<file path="src/rtl/lvds_tx_framer.sv">
// rtl/lvds_tx_framer.sv - LVDS byte framer: training, start marker, then 4-byte MSB-first frames
module lvds_tx_framer #(
   parameter logic [7:0]  TRAIN_BYTE  = 8'h35,
   parameter logic [7:0]  MARKER_BYTE = 8'h77,
   parameter logic [7:0]  IDLE_BYTE   = 8'h52,
   parameter int unsigned MIN_TRAIN   = 16
) (
   input  logic        tx_inclock,
   input  logic        pll_areset,
   input  logic        tx_locked,
   input  logic        tx_align_done,
   input  logic [31:0] enq_tx,
   input  logic        RDY_enq_tx,
   output logic        EN_enq_tx,
   output logic [7:0]  tx_in,
   output logic        link_up,
   output logic [15:0] frame_count,
   output logic [2:0]  tx_state
);

   typedef enum logic [2:0] {
      S_IDLE  = 3'd0,
      S_TRAIN = 3'd1,
      S_MARK  = 3'd2,
      S_B0    = 3'd3,
      S_B1    = 3'd4,
      S_B2    = 3'd5,
      S_B3    = 3'd6
   } state_t;

   state_t      state;
   logic [23:0] hold;
   logic [15:0] train_cnt;
   logic        align_meta;
   logic        align_sync;

   assign tx_state  = state;
   assign link_up   = (state >= S_MARK) && (state <= S_B3);
   assign EN_enq_tx = ((state == S_MARK) || ((state == S_B3) && align_sync))
                      && RDY_enq_tx && tx_locked;

   always_ff @(posedge tx_inclock or posedge pll_areset) begin
      if (pll_areset) begin
         state       <= S_IDLE;
         tx_in       <= 8'h00;
         hold        <= {3{IDLE_BYTE}};
         train_cnt   <= 16'd0;
         frame_count <= 16'd0;
         align_meta  <= 1'b0;
         align_sync  <= 1'b0;
      end else begin
         align_meta <= tx_align_done;
         align_sync <= align_meta;
         if (EN_enq_tx)
            frame_count <= frame_count + 16'd1;

         if (!tx_locked) begin
            // losing lock abandons any partial frame; its word is not resent
            state <= S_IDLE;
            tx_in <= 8'h00;
         end else begin
            case (state)
               S_IDLE: begin
                  state     <= S_TRAIN;
                  tx_in     <= TRAIN_BYTE;
                  train_cnt <= 16'd0;
               end
               S_TRAIN: begin
                  if (train_cnt != 16'hFFFF)
                     train_cnt <= train_cnt + 16'd1;
                  if ((train_cnt >= 16'(MIN_TRAIN - 1)) && align_sync) begin
                     state <= S_MARK;
                     tx_in <= MARKER_BYTE;
                  end else begin
                     tx_in <= TRAIN_BYTE;
                  end
               end
               S_B0: begin
                  state <= S_B1;
                  tx_in <= hold[23:16];
               end
               S_B1: begin
                  state <= S_B2;
                  tx_in <= hold[15:8];
               end
               S_B2: begin
                  state <= S_B3;
                  tx_in <= hold[7:0];
               end
               S_MARK, S_B3: begin
                  if ((state == S_B3) && !align_sync) begin
                     state     <= S_TRAIN;
                     tx_in     <= TRAIN_BYTE;
                     train_cnt <= 16'd0;
                  end else begin
                     // frame start: real word if dequeued, otherwise an idle frame
                     state <= S_B0;
                     if (EN_enq_tx) begin
                        tx_in <= enq_tx[31:24];
                        hold  <= enq_tx[23:0];
                     end else begin
                        tx_in <= IDLE_BYTE;
                        hold  <= {3{IDLE_BYTE}};
                     end
                  end
               end
               default: begin
                  state <= S_IDLE;
                  tx_in <= 8'h00;
               end
            endcase
         end
      end
   end

endmodule

</file>
<file path="config.mk">
export PLATFORM = ihp-sg13g2
export DESIGN_NAME = lvds_tx_framer
export DESIGN_NICKNAME = d
export VERILOG_FILES = /design/src/rtl/lvds_tx_framer.sv
export SDC_FILE = /design/constraint.sdc
export NUM_CORES = 1
export LEC_CHECK = 0
export BUFFER_PORTS_ARGS = -buffer_cell sg13g2_buf_2
export CAP_MARGIN = 30
export CORE_UTILIZATION = 45
export DETAILED_ROUTE_END_ITERATION = 10
export PLACE_DENSITY = 0.68
export SYNTH_ARGS = -nofsm -noshare
export SYNTH_HDL_FRONTEND = slang
export SYNTH_SLANG_ARGS = --single-unit
</file>
<file path="constraint.sdc">
create_clock -name tx_inclock -period 1.7 [get_ports tx_inclock]
set_clock_uncertainty 0.05 [all_clocks]
set_input_delay 0.17 -clock tx_inclock [delete_from_list [all_inputs] [get_ports tx_inclock]]
set_output_delay 0.17 -clock tx_inclock [all_outputs]
set_load 0.01 [all_outputs]
</file>
==> impl_summary.md, run 1 <==
Logic synthesis
The number of unique standard cell types used by synthesis is 31. Counting every instance in the synthesized netlist gives approximately 360. The post-synthesis area per instance is approximately 17 µm². The summed instance area of the synthesized netlist is between 6000 and 7000 µm². After synthesis the netlist holds a flip-flop and latch count of between 60 and 70. The biggest area contributor in the post-synthesis netlist is sg13g2_dfrbpq_1. By count the netlist is led by sg13g2_dfrbpq_1, sg13g2_nand2_1, sg13g2_o21ai_1. Sequential elements use a little over half of the synthesized area.

The number of nets in the synthesized netlist is roughly 400. Of the post-synthesis cell area, the dominant cell type holds about 55%. The warning count from the yosys run is 1. The most repeated cell in the gate-level netlist after synthesis is sg13g2_dfrbpq_1. After synthesis, the cell types taking the most area are sg13g2_dfrbpq_1, sg13g2_nand2_1, sg13g2_o21ai_1, sg13g2_nand2b_1, sg13g2_xnor2_1. The dominant synthesized flop cell is sg13g2_dfrbpq_1.

Timing
The final-report hold violation count was 0. The smallest clock period supported by the final layout is computed as about 1.4 ns. Setup repair after global routing left no endpoint under its margin. The slew of the pin with the lowest slew margin is between 0.3 and 0.4 ns.

Setup violations remaining at the end of the flow were counted as 0. Summed over all failing endpoints, the final setup total negative slack is 0 ns. Setup slack closes at about 0.27 ns. Final hold analysis gives a worst-case slack of between 0.05 and 0.06 ns.

The worst max-slew margin expressed relative to the limit is 84.7%. The final clock period utilization by the worst path is a little over four fifths. The top achievable clock speed is between 600 and 700 MHz. The max-fanout violation count is 1. The final number of max-transition violations came to 0.

Critical path
The type of the worst setup path is reg -> out. The worst setup path is launched from a flip-flop. The type of destination of the critical path is a primary output. The worst register-to-register path begins at tx_state[2]. The worst-path maximum fanout is 6. The capturing element of the worst setup path is link_up. In this run the register-to-register setup slack is around 0.34 ns. At the worst endpoint, the arrival time is between 1 and 1.5 ns.

The worst flop-to-flop path endpoint is hold[6]. The start point of the critical path is tx_state[0]. At the worst endpoint, the required time is approximately 1.5 ns. The cell count of the worst reg-to-reg path is 8.

Place
The post-placement worst setup slack is roughly 0.36 ns. In this run the cell area measured after placement is between 6000 and 7000 µm². The total instance count after detailed placement is approximately 450. The count of input and output buffers is 65.

The placer's final routability congestion estimate is ~0.51. After legalization and detailed placement, the total HPWL measured 9.22 mm.

GRT
The initial antenna violation count came to 0. The remaining global-route overflow is 0. The global routing usage summed across all routing layers is between 7 and 8%. Entering global routing, the biggest net connects 17 pins.

The via count of the first global-routing pass is 2,996. The global-route wire length before repair is between 15 and 20 mm.

Layout
The fraction of layout cells with a size suffix above 1 is around 18%. Counting the fill cells in the layout gives about 700. The number of standard cells in the layout, taps in and fillers out is between 500 and 600.

Registers take 3380 µm². Summing all multi-input logic gate instances after layout gives about 2600 µm². The area of all placed cells without fillers is roughly 7800 µm². The number of nets at the end of the flow is approximately 540. The growth of design area from synthesis to finish is 26.7%.

The count of inserted antenna diode cells is 0. The end-of-flow core utilization is between 50% and 60%.

Routing
The total length of routed Metal4 wires is between 200 and 250 µm. The total wirelength of the detailed-routed design is ~12 mm. The total number of vias is a little over 3,000. The Metal3 wire length is between 5 and 6 mm.

After detailed routing, the number of remaining DRC violations is 0. The number of DRC markers after the initial detailed-route iteration is 192. The uppermost metal layer occupied by signal nets is Metal4. The first TritonRoute pass finished after 4 iterations.

The via-per-instance ratio is 5.98. The length of routed wiring on Metal2 is about 6.7 mm. The count of nets left with antenna violations once routing finished came out at 0. The detail-routed net length per standard cell is 24.3 µm.

Floorplanning
The die covers 23,100 µm². The initial core utilization is between 40% and 50%. The well tap count is 0. In this run the standard cell core region covers between 10,000 and 15,000 µm².

The placement row count is 30. The die is approximately 150 µm tall. The die is 152 µm wide.

66 I/O pins were placed.

CTS
The clock transition at the registers of the reported paths is roughly 0.03 ns. The longest clock path from root to sink contains 2 buffers. Once the clock tree was built, the setup fixing pass inserted 0 buffers. Buffers inserted during clock tree synthesis total 17. The number of levels in the clock H-tree is 4. The clock tree root driver cell is sg13g2_buf_4. TritonCTS built the clock tree. The count of clock tree sinks is between 60 and 70. The clock latency on the worst-skew pair is approximately 0.34 ns.

Min path
Along the worst hold path, the cell count comes to 3. In this run the worst hold path is classified as in -> reg.

Power and ir drop
Across the VDD grid, the largest voltage drop is 11.3 mV. In this run the power density over the cells is between 400 and 500 nW/µm². The total chip power is approximately 3.7 mW.

In this run the static leakage power is approximately 390 nW.

Outcome
The run finished, with violations left. The checks that failed: fanout limit.

Job
The max-capacitance violation count is 0.
-- critical path, cell delays in order, from the launching register on --
cell and delay (ns):
sg13g2_dfrbpq_1 0.23, sg13g2_buf_1 0.20, sg13g2_buf_1 0.17, sg13g2_nand3_1 0.10
sg13g2_and2_1 0.10, sg13g2_buf_2 0.08
-- layout make-up --
cell class | instances | share of cell area, %
clock buffer | 17 | 5.01
clock inverter | 11 | 0.766
inverter | 11 | 0.789
multi-input combinational | 265 | 32.9
sequential | 69 | 43.2
timing repair buffer | 134 | 17.3
-- cells by family (layout without fill, tap and decap cells) --
family	count (synthesis)	count (layout)	synth area share, %
AO/OA/AOI/OAI	83	83	13.6
XOR/XNOR	16	16	3.76
buffers and inverters	28	173	3.56
flip-flops	69	69	54.8
multiplexers	5	5	1.47
AND/OR/NAND/NOR	161	161	22.8
-- layout by cell type, fill, tap and decap left out --
cell                  count
sg13g2_nor2b_2            2
sg13g2_dlygate4sd3_1     28
sg13g2_buf_2             69
sg13g2_inv_1             21
sg13g2_buf_4              1
sg13g2_and3_1             4
sg13g2_a21oi_1           17
sg13g2_dfrbpq_1          69
sg13g2_a221oi_1           6
sg13g2_and2_1             9
sg13g2_nor4_1             6
sg13g2_nand4_1            9
sg13g2_a21o_1            11
sg13g2_and3_2             1
sg13g2_nand3_1           14
sg13g2_buf_1             37
sg13g2_nor2_1            13
sg13g2_inv_2              1
sg13g2_mux2_1             5
sg13g2_nor2b_1            4
sg13g2_or4_1              1
sg13g2_buf_8             16
sg13g2_a22oi_1            7
sg13g2_xor2_1             5
sg13g2_xnor2_1           11
sg13g2_or3_1              1
sg13g2_nand2_1           65
sg13g2_o21ai_1           42
sg13g2_nand2b_1          20
sg13g2_and4_1             4
sg13g2_and4_2             1
sg13g2_nor3_1             7
-- report_power, final --
part / switching (mW) / internal (mW)
Clock: 0.461 / 0.728
Sequential: 0.0293 / 2.29
Combinational: 0.113 / 0.119
Total: 0.604 / 3.13
-- worst min-delay path by stage --
stage	startpoint	endpoint	slack (ns)
floorplan	align_meta	align_sync	0.13
global placement	align_meta	align_sync	0.14
detailed placement	align_meta	align_sync	0.14
CTS	enq_tx[29]	tx_in[5]	0.04
global route	enq_tx[26]	tx_in[2]	0.03
finish	enq_tx[29]	tx_in[5]	0.05
-- metal layers --
layer	vias to the layer above	GRT usage, %
Metal1	1599	-
Metal4	0	0
Metal2	1378	19.2
Metal3	53	11.8
Metal5	-	0
-- state kept, by name (all words and copies together), names as in the netlist --
name and cells:
hold 24, align_meta 1, frame_count 16, tx_in 8
tx_state 3, align_sync 1, train_cnt 16
-- repair_timing --
action,CTS,global route
hold endpoints to repair,27,0
hold buffers,28,0
gates resized for setup,0,0
No activity file was read; power rests on OpenSTA's default activity.
==> inputs of run 2 (changes only) <==
==> constraint.sdc (replaced) <==
create_clock -name tx_inclock -period 1.15 [get_ports tx_inclock]
set_clock_uncertainty 0.05 [all_clocks]
set_input_delay 0.115 -clock tx_inclock [delete_from_list [all_inputs] [get_ports tx_inclock]]
set_output_delay 0.115 -clock tx_inclock [all_outputs]
set_load 0.01 [all_outputs]
==> impl_summary.md, run 2 (synthesized netlist as in run 1, its figures left out) <==
Outcome
The flow ran to the end, but the final reports show violations. The checks that failed: fanout limit, setup timing.

CTS
The number of levels in the clock H-tree is 4. The count of clock tree sinks is 69. The CTS tree is done.

The clock tree root driver cell is sg13g2_buf_4. The maximum root-to-sink buffer count is 2. The clock buffer count from CTS is 17. After clock tree synthesis, the clock-pin slew on the worst setup and hold paths is 0.03 ns. For the worst-skew pair, the clock arrives at the later sink with an insertion delay of 0.34 ns.

Critical path
The worst-path cell with the longest stage delay is sg13g2_dfrbpq_2. The worst-path maximum fanout is 5. The startpoint of the worst register-to-register path is tx_state[0]. The worst stage delay on the critical path is about 0.22 ns. STA classifies the critical path startpoint as a flip-flop.

The cell type with the highest occurrence count on the critical path is sg13g2_buf_2. Data on the critical path is required at its endpoint by ~0.99 ns. In this run the register-to-register setup slack is -0.03 ns. Data on the critical path arrives at its endpoint at roughly 1.0 ns. STA classifies the critical path endpoint as a primary output. The critical path runs through a total of 5 cells.

The cell count of the worst reg-to-reg path is 7. The critical path buffer and inverter count is 3. The endpoint identified for the worst register-to-register timing path is train_cnt[8]. The worst setup path is of the reg -> out kind. The critical path goes through nor2b_2, buf_2, and4_1, buf_2, buf_8. In this design, the largest share of critical-path delay is due to buffers and inverters.

Routing
The post-detailed-route count of antenna-violating nets is 0. The first-pass iteration count of the detailed router is 4. Using the TritonRoute via totals, the vias-per-cell ratio works out to ~5.8. Dividing the detail-routed wire length by the instance count gives 23.1 µm. The number of DRC markers after the initial detailed-route iteration is 221.

The total wirelength of the detailed-routed design is roughly 13 mm. The post-detailed-route DRC marker count is 0. The total number of vias is ~3,400.

Timing
The top achievable clock speed is between 800 and 900 MHz. The final critical path takes up 105% of the cycle. The final number of max-transition violations is 0.

Setup repair after global routing could not meet its margin everywhere. The final-report hold violation count was 0. The least setup slack across all paths after layout is -0.0566 ns. Setup violations remaining at the end of the flow were counted as 14. At the pin with the least slew margin, the transition time is between 0.2 and 0.25 ns. The final period demand of the worst path is ~1.2 ns. The max-fanout violation count was 1. The worst max-slew margin expressed relative to the limit is between 90% and 100%. The final worst hold slack is about 0.033 ns.

In the final timing run, aggregate negative setup slack is -0.271 ns.

Min path
The class of the worst hold path is in -> reg. The critical hold path startpoint is enq_tx[25]. For hold timing, the worst endpoint is tx_in[1]. The cell depth of the worst min-delay path is 4.

Floorplanning
Measured along the x axis, the die boundary spans approximately 150 µm. The number of top-level pins is 66. Tap insertion was completed with 0 tapcells. The vertical die dimension is roughly 150 µm. The die covers 23,100 µm². The placement row count is 30. Once the floorplan was initialized, standard cells occupied a little under half of the core. The core region is ~13,000 µm².

GRT
The remaining global-route overflow is 0. The via count of the first global-routing pass is around 3,400. The initial antenna violation count came to 0. The first global-routing pass estimated around 21 mm of wire. Global routing used between 8 and 9% of the available tracks across all layers. The pin count of the biggest net entering global routing is 17.

Job
The max-capacitance violation count is 0.

Place
Port buffering added 65 buffers. Once placement finished, the instance area stood at between 7000 and 8000 µm². Summed over all nets, the half-perimeter wirelength after detailed placement is ~9.6 mm. The placer's final routability congestion estimate is just over 0.5.

Power and ir drop
Summed over all cells, the static leakage comes to ~350 nW. VDD sags by at most roughly 12 mV. In this run the power density over the cells is 636 nW/µm².

Layout
The area of all placed cells without fillers is 8800 µm². The number of antenna diodes in the final layout is 0. The post-route netlist has between 20% and 30% of its cells at a drive strength greater than 1. The number of nets at the end of the flow is between 600 and 700. The count of fill cells added during filler insertion is just over 600.

The largest registers in the layout are hold (24), frame_count (16), train_cnt (16). The library cell used most frequently in the layout, excluding fill and tap cells, is sg13g2_buf_2. The number of flip-flops under the largest register name is 24. The top register by number of flip-flops is hold. The top cell types in the final layout, fill and taps aside, are sg13g2_buf_2, sg13g2_buf_1, sg13g2_dfrbpq_1. The growth of design area from synthesis to finish is 42.6%.
run 2: cell type report:
cell class	count	area [µm²]	area share, %
sequential	69	3400	38.6
multi-input combinational	265	2640	30.0
timing repair buffer	210	2250	25.5
clock buffer	17	392	4.45
inverter	11	63.5	0.722
clock inverter	11	59.9	0.680
run 2: worst register-to-register path: cells and delay by family, from the launching register on:
kind,cells,stage delay [ns]
DFF,1,0.22
AOI/OAI and AO/OA,2,0.29
buffers and inverters,2,0.26
and+or+nand+nor,3,0.23
run 2: how the worst max path moves through the flow:
stage | slack [ns] | endpoint | start
2_1_floorplan | 0.002 | frame_count[15] | tx_state[1]
3_3_place_gp | 0.01 | tx_in[2] | tx_state[1]
3_5_place_dp | -0.01 | train_cnt[8] | tx_state[2]
4_1_cts | -0.05 | EN_enq_tx | tx_state[1]
5_1_grt | -0.14 | EN_enq_tx | tx_state[1]
6_report | -0.06 | EN_enq_tx | tx_state[0]
run 2: through the flow:
| stage | instances | utilization [%] | power [mW] | worst slack [ns] |
|---|---|---|---|---|
| 2_1_floorplan | 362 | - | 3.61 | 0.00150 |
| 3_3_place_gp | 507 | 56.1 | 3.77 | 0.0102 |
| 3_5_place_dp | 507 | 56.1 | 3.78 | -0.0137 |
| 4_1_cts | 576 | 64.8 | 5.61 | -0.0475 |
| 5_1_grt | 583 | 66.5 | 5.79 | -0.136 |
| 6_report | 583 | 66.5 | 5.60 | -0.0566 |
run 2: layer usage:
layer	vias up	track usage, %	wire (µm)
Metal2	1513	21.2	7150
Metal4	2	0	564
Metal3	103	12.5	5720
Metal5	-	0	6
Metal1	1759	-	-
run 2: power by group:
group	internal (mW)	switching, mW	total, mW
combinational	0.223	0.189	0.412
clock	1.08	0.687	1.76
sequential	3.38	0.0388	3.42
total	4.68	0.914	5.60
run 2: repair_timing:
action / CTS / global route
gates resized for setup: 26 / 40
setup buffers: 11 / 7
hold endpoints to repair: 30 / 3
pin swaps: 11 / 28
hold buffers: 30 / 1
setup endpoints to repair: 18 / 57
==> inputs of run 3 (changes only) <==
--- a/config.mk
+++ b/config.mk
@@ -5,11 +5,13 @@
 export SDC_FILE = /design/constraint.sdc
 export NUM_CORES = 1
 export LEC_CHECK = 0
+export ABC_AREA = 1
 export BUFFER_PORTS_ARGS = -buffer_cell sg13g2_buf_2
 export CAP_MARGIN = 30
 export CORE_UTILIZATION = 45
 export DETAILED_ROUTE_END_ITERATION = 10
-export PLACE_DENSITY = 0.68
+export MAX_ROUTING_LAYER = Metal4
+export PLACE_DENSITY = 0.69
 export SYNTH_ARGS = -nofsm -noshare
 export SYNTH_HDL_FRONTEND = slang
 export SYNTH_SLANG_ARGS = --single-unit
==> impl_summary.md, run 3 <==
Critical path
Traced cell by cell, the critical path runs through nand2_2, nor3_2, nand4_1, nor3_2, nand4_1, nor3_2, nand3_1, buf_2, buf_8, nand3_1, nand2_2. The required time at the endpoint of the critical path is 1.32 ns. The largest single stage delay on the critical path is ~0.19 ns. Of all nets on the critical path, the largest fanout is 8. Among the stages of the critical path, the cell type that occurs most often is sg13g2_nor3_2. The critical path is of the reg -> reg type.

The setup slack of the worst register-to-register path is -0.39 ns. The critical path buffer and inverter count is 2. Grouping stages by cell kind, the critical path spends the most delay in simple AND/OR/NAND/NOR gates. The type of destination of the critical path is a flip-flop. The arrival time of data at the critical path endpoint is 1.71 ns. The worst setup path is launched from a flip-flop. The worst-path cell with the longest stage delay is sg13g2_dfrbpq_2.

Timing
The final-report hold violation count is 0. For this run, the top clock speed supported by timing is roughly 650 MHz. Setup repair after global routing could not meet its margin everywhere.

The least setup slack across all paths after layout is -0.392 ns. Dividing the final minimum period by the clock period gives 134%. The max-fanout violation count is 1. The final number of max-transition violations is 0. The final period demand of the worst path is 1.54 ns. The worst max-slew margin expressed relative to the limit is between 90% and 100%. Setup violations remaining at the end of the flow were counted as 60.

The setup TNS is -9.78 ns. The slew of the pin with the lowest slew margin is about 0.25 ns.

Floorplanning
In this run the standard cell core region covers 13,000 µm². The overall die area is approximately 22,000 µm². 66 I/O pins were placed.

The well tap count is 0. Measured along the x axis, the die boundary spans about 150 µm. Once the floorplan was initialized, standard cells occupied 45.7% of the core. The placement row count is 30.

The vertical die dimension is around 150 µm.

Routing
After detailed routing, the average wire length per cell comes to 22.6 µm. Wire segments on Metal3 add up to roughly 5.4 mm in the final route. The post-detailed-route DRC marker count is 0. The via-per-instance ratio is roughly 5.5. In this run, the number of DRC markers left after iteration 0 of detailed routing was slightly above 300. The length of routed wiring on Metal2 is between 7 and 8 mm. Detailed routing inserted a total of between 3,000 and 4,000 vias. The count of nets left with antenna violations once routing finished came out at 0.

The total wirelength of the detailed-routed design is about 14 mm. Signal routing reaches up to Metal4. The total length of routed Metal4 wires is ~770 µm. The first-pass iteration count of the detailed router is 4.

Job
Max-cap violations in this run came to 0.

Logic synthesis
The dominant synthesized flop cell is sg13g2_dfrbpq_1. The main combinational cell family by area after synthesis is simple AND/OR/NAND/NOR gates. The synthesized netlist occupies a cell area of slightly below 6000 µm². Multiplexer cells account for 0% of the synthesized area. The most repeated cell in the gate-level netlist after synthesis is sg13g2_nand2_1. The share of Yosys cell area claimed by the top area cell type is around 57%.

The number of unique standard cell types used by synthesis is 23. The fraction of the yosys area taken by sequential cells is a little under three fifths. By area the synthesized netlist is led by sg13g2_dfrbpq_1, sg13g2_nand2_1, sg13g2_nor2_1, sg13g2_o21ai_1, sg13g2_inv_1. The synthesized-area fraction occupied by and/or/nand/nor cells is 26.0%. A synthesized cell averages around 16 µm². The cell taking the most area after synthesis is sg13g2_dfrbpq_1. After Yosys synthesis, XOR and XNOR cells account for 3.17% of the synthesized area.

The warning count from the yosys run is 1. The number of nets in the synthesized netlist is about 410. The gate count after technology mapping is roughly 380. The post-synthesis compound-gate area fraction is under 10%. Ranked by instance count, the synthesized netlist is headed by sg13g2_nand2_1, sg13g2_dfrbpq_1, sg13g2_inv_1. After synthesis the netlist holds a flip-flop and latch count of between 60 and 70.

GRT
For this run the aggregate overflow at the end of global routing stands at 0. The global-route wire length before repair is 21.4 mm. Entering global routing, the biggest net connects 17 pins. The via count of the first global-routing pass came to around 3,500. The initial antenna violation count was 0. The global routing usage summed across all routing layers is 11.6%.

Min path
The worst hold path belongs to the class in -> reg.

Layout
The area of all placed cells without fillers is roughly 9300 µm². The count of inserted antenna diode cells is 0. The most common cell after layout, fill and taps aside is sg13g2_buf_1. The net count of the finished layout is about 650. The top register by number of flip-flops is hold. The largest registers in the layout are hold (24), frame_count (16), train_cnt (16). The number of flip-flops under the largest register name is 24. In the layout the commonest cells are sg13g2_buf_1, sg13g2_buf_2, sg13g2_dfrbpq_1. From synthesis to final layout, the design area changed by 56.0%. The post-route netlist has 32.1% of its cells at a drive strength greater than 1.

Power and ir drop
For this design the ratio of total power to cell area is 767 nW/µm². The maximum vdd drop is roughly 10 mV. Summed over all cells, the static leakage comes to 320 nW.

CTS
The clock buffer count from CTS is 17. The clock tree root driver cell is sg13g2_buf_4. At the later pin of the worst-skew pair, clock insertion delay measures about 0.33 ns. The maximum root-to-sink buffer count is 2.

TritonCTS built the clock tree. The clock transition at the registers of the reported paths is 0.03 ns. The count of clock tree sinks is slightly below 70. The number of levels in the clock H-tree is 4.

Place
At the placement stage, the worst setup path has a slack of -0.374 ns. Buffers placed on the I/O ports in this run total 65. The final HPWL from detailed placement is 9.41 mm. The total cell area at the placement stage is between 7000 and 8000 µm².

At the end of routability-driven placement, the weighted congestion stood at 0.615.

Outcome
The run finished, with violations left. The checks that failed: fanout limit, setup timing.
[run 3: cell types whose count changed in the layout (fill, tap and decap cells not counted), moves of 11 or more]
cell             before  now
sg13g2_a21o_1        11    0
sg13g2_buf_1         71   88
sg13g2_nor2_2         2   18
sg13g2_nand2b_1      18    2
sg13g2_nor2_1        11   27
sg13g2_inv_1         20   50
sg13g2_a21oi_1       16    4
sg13g2_nand2_2        7   21
sg13g2_nand3_1       14   26
[run 3: cell families (layout without fill, tap and decap cells)]
kind of cell           Yosys count  in the layout
AND/OR/NAND/NOR                188            188
flip-flops                      69             69
buffers and inverters           58            305
AO/OA/AOI/OAI                   49             49
XOR/XNOR                        13             13
[run 3: final timing paths]
path | start | endpoint | depth (start not counted)
worst max-delay path | train_cnt[1] | train_cnt[11] | 11
worst min-delay path | enq_tx[25] | tx_in[1] | 5
worst max register to register | train_cnt[1] | train_cnt[11] | 11
worst min register to register | align_meta | align_sync | 0
max in group asynchronous | pll_areset | hold[20] | 6
min in group asynchronous | pll_areset | train_cnt[12] | 3
[run 3: area by class of cell]
cell class | instances | area [µm²]
Inverter | 46 | 274
Clock inverter | 11 | 59.9
Timing Repair Buffer | 228 | 2730
Sequential cell | 69 | 3400
Fill cell | 567 | 3730
Multi-Input combinational cell | 250 | 2410
Clock buffer | 20 | 414
[run 3: metrics by stage]
step | instances | utilization, % | power, mW | hold WS (ns)
after detailed placement | 524 | 55.5 | 4.97 | 0.136
final | 624 | 71.3 | 7.12 | 0.0760
after global placement | 523 | 55.5 | 4.95 | 0.135
after CTS | 608 | 66.7 | 6.96 | 0.0744
after global routing | 624 | 71.3 | 7.43 | 0.0696
after floorplan | 377 | - | 4.51 | 0.0972
[run 3: where the power goes]
group / internal [mW] / switching (mW) / total, mW
Sequential: 3.86 / 0.156 / 4.02
Clock: 1.10 / 0.690 / 1.80
Combinational: 0.642 / 0.665 / 1.31
Total: 5.61 / 1.51 / 7.12
[run 3: per-layer routing]
layer	vias up	global-route usage (%)
Metal1	1762	-
Metal2	1511	22.5
Metal3	133	12.1
Metal4	0	0
Metal5	-	-
[run 3: repair_timing]
action                     CTS  global route
pin swaps                   15            36
setup endpoints to repair   55            66
hold endpoints to repair    35             0
setup buffers               22            24
cloned                       0             0
hold buffers                32             0
gates resized for setup     51            74
[run 3: worst reg2reg max path, stage by stage, from the launching register on]
cell,delay (ns)
sg13g2_dfrbpq_2,0.19
sg13g2_nand2_2,0.06
sg13g2_nor3_2,0.09
sg13g2_nand4_1,0.17
sg13g2_nor3_2,0.12
sg13g2_nand4_1,0.15
sg13g2_nor3_2,0.11
sg13g2_nand3_1,0.16
sg13g2_buf_2,0.14
sg13g2_buf_8,0.09
sg13g2_nand3_1,0.05
sg13g2_nand2_2,0.04
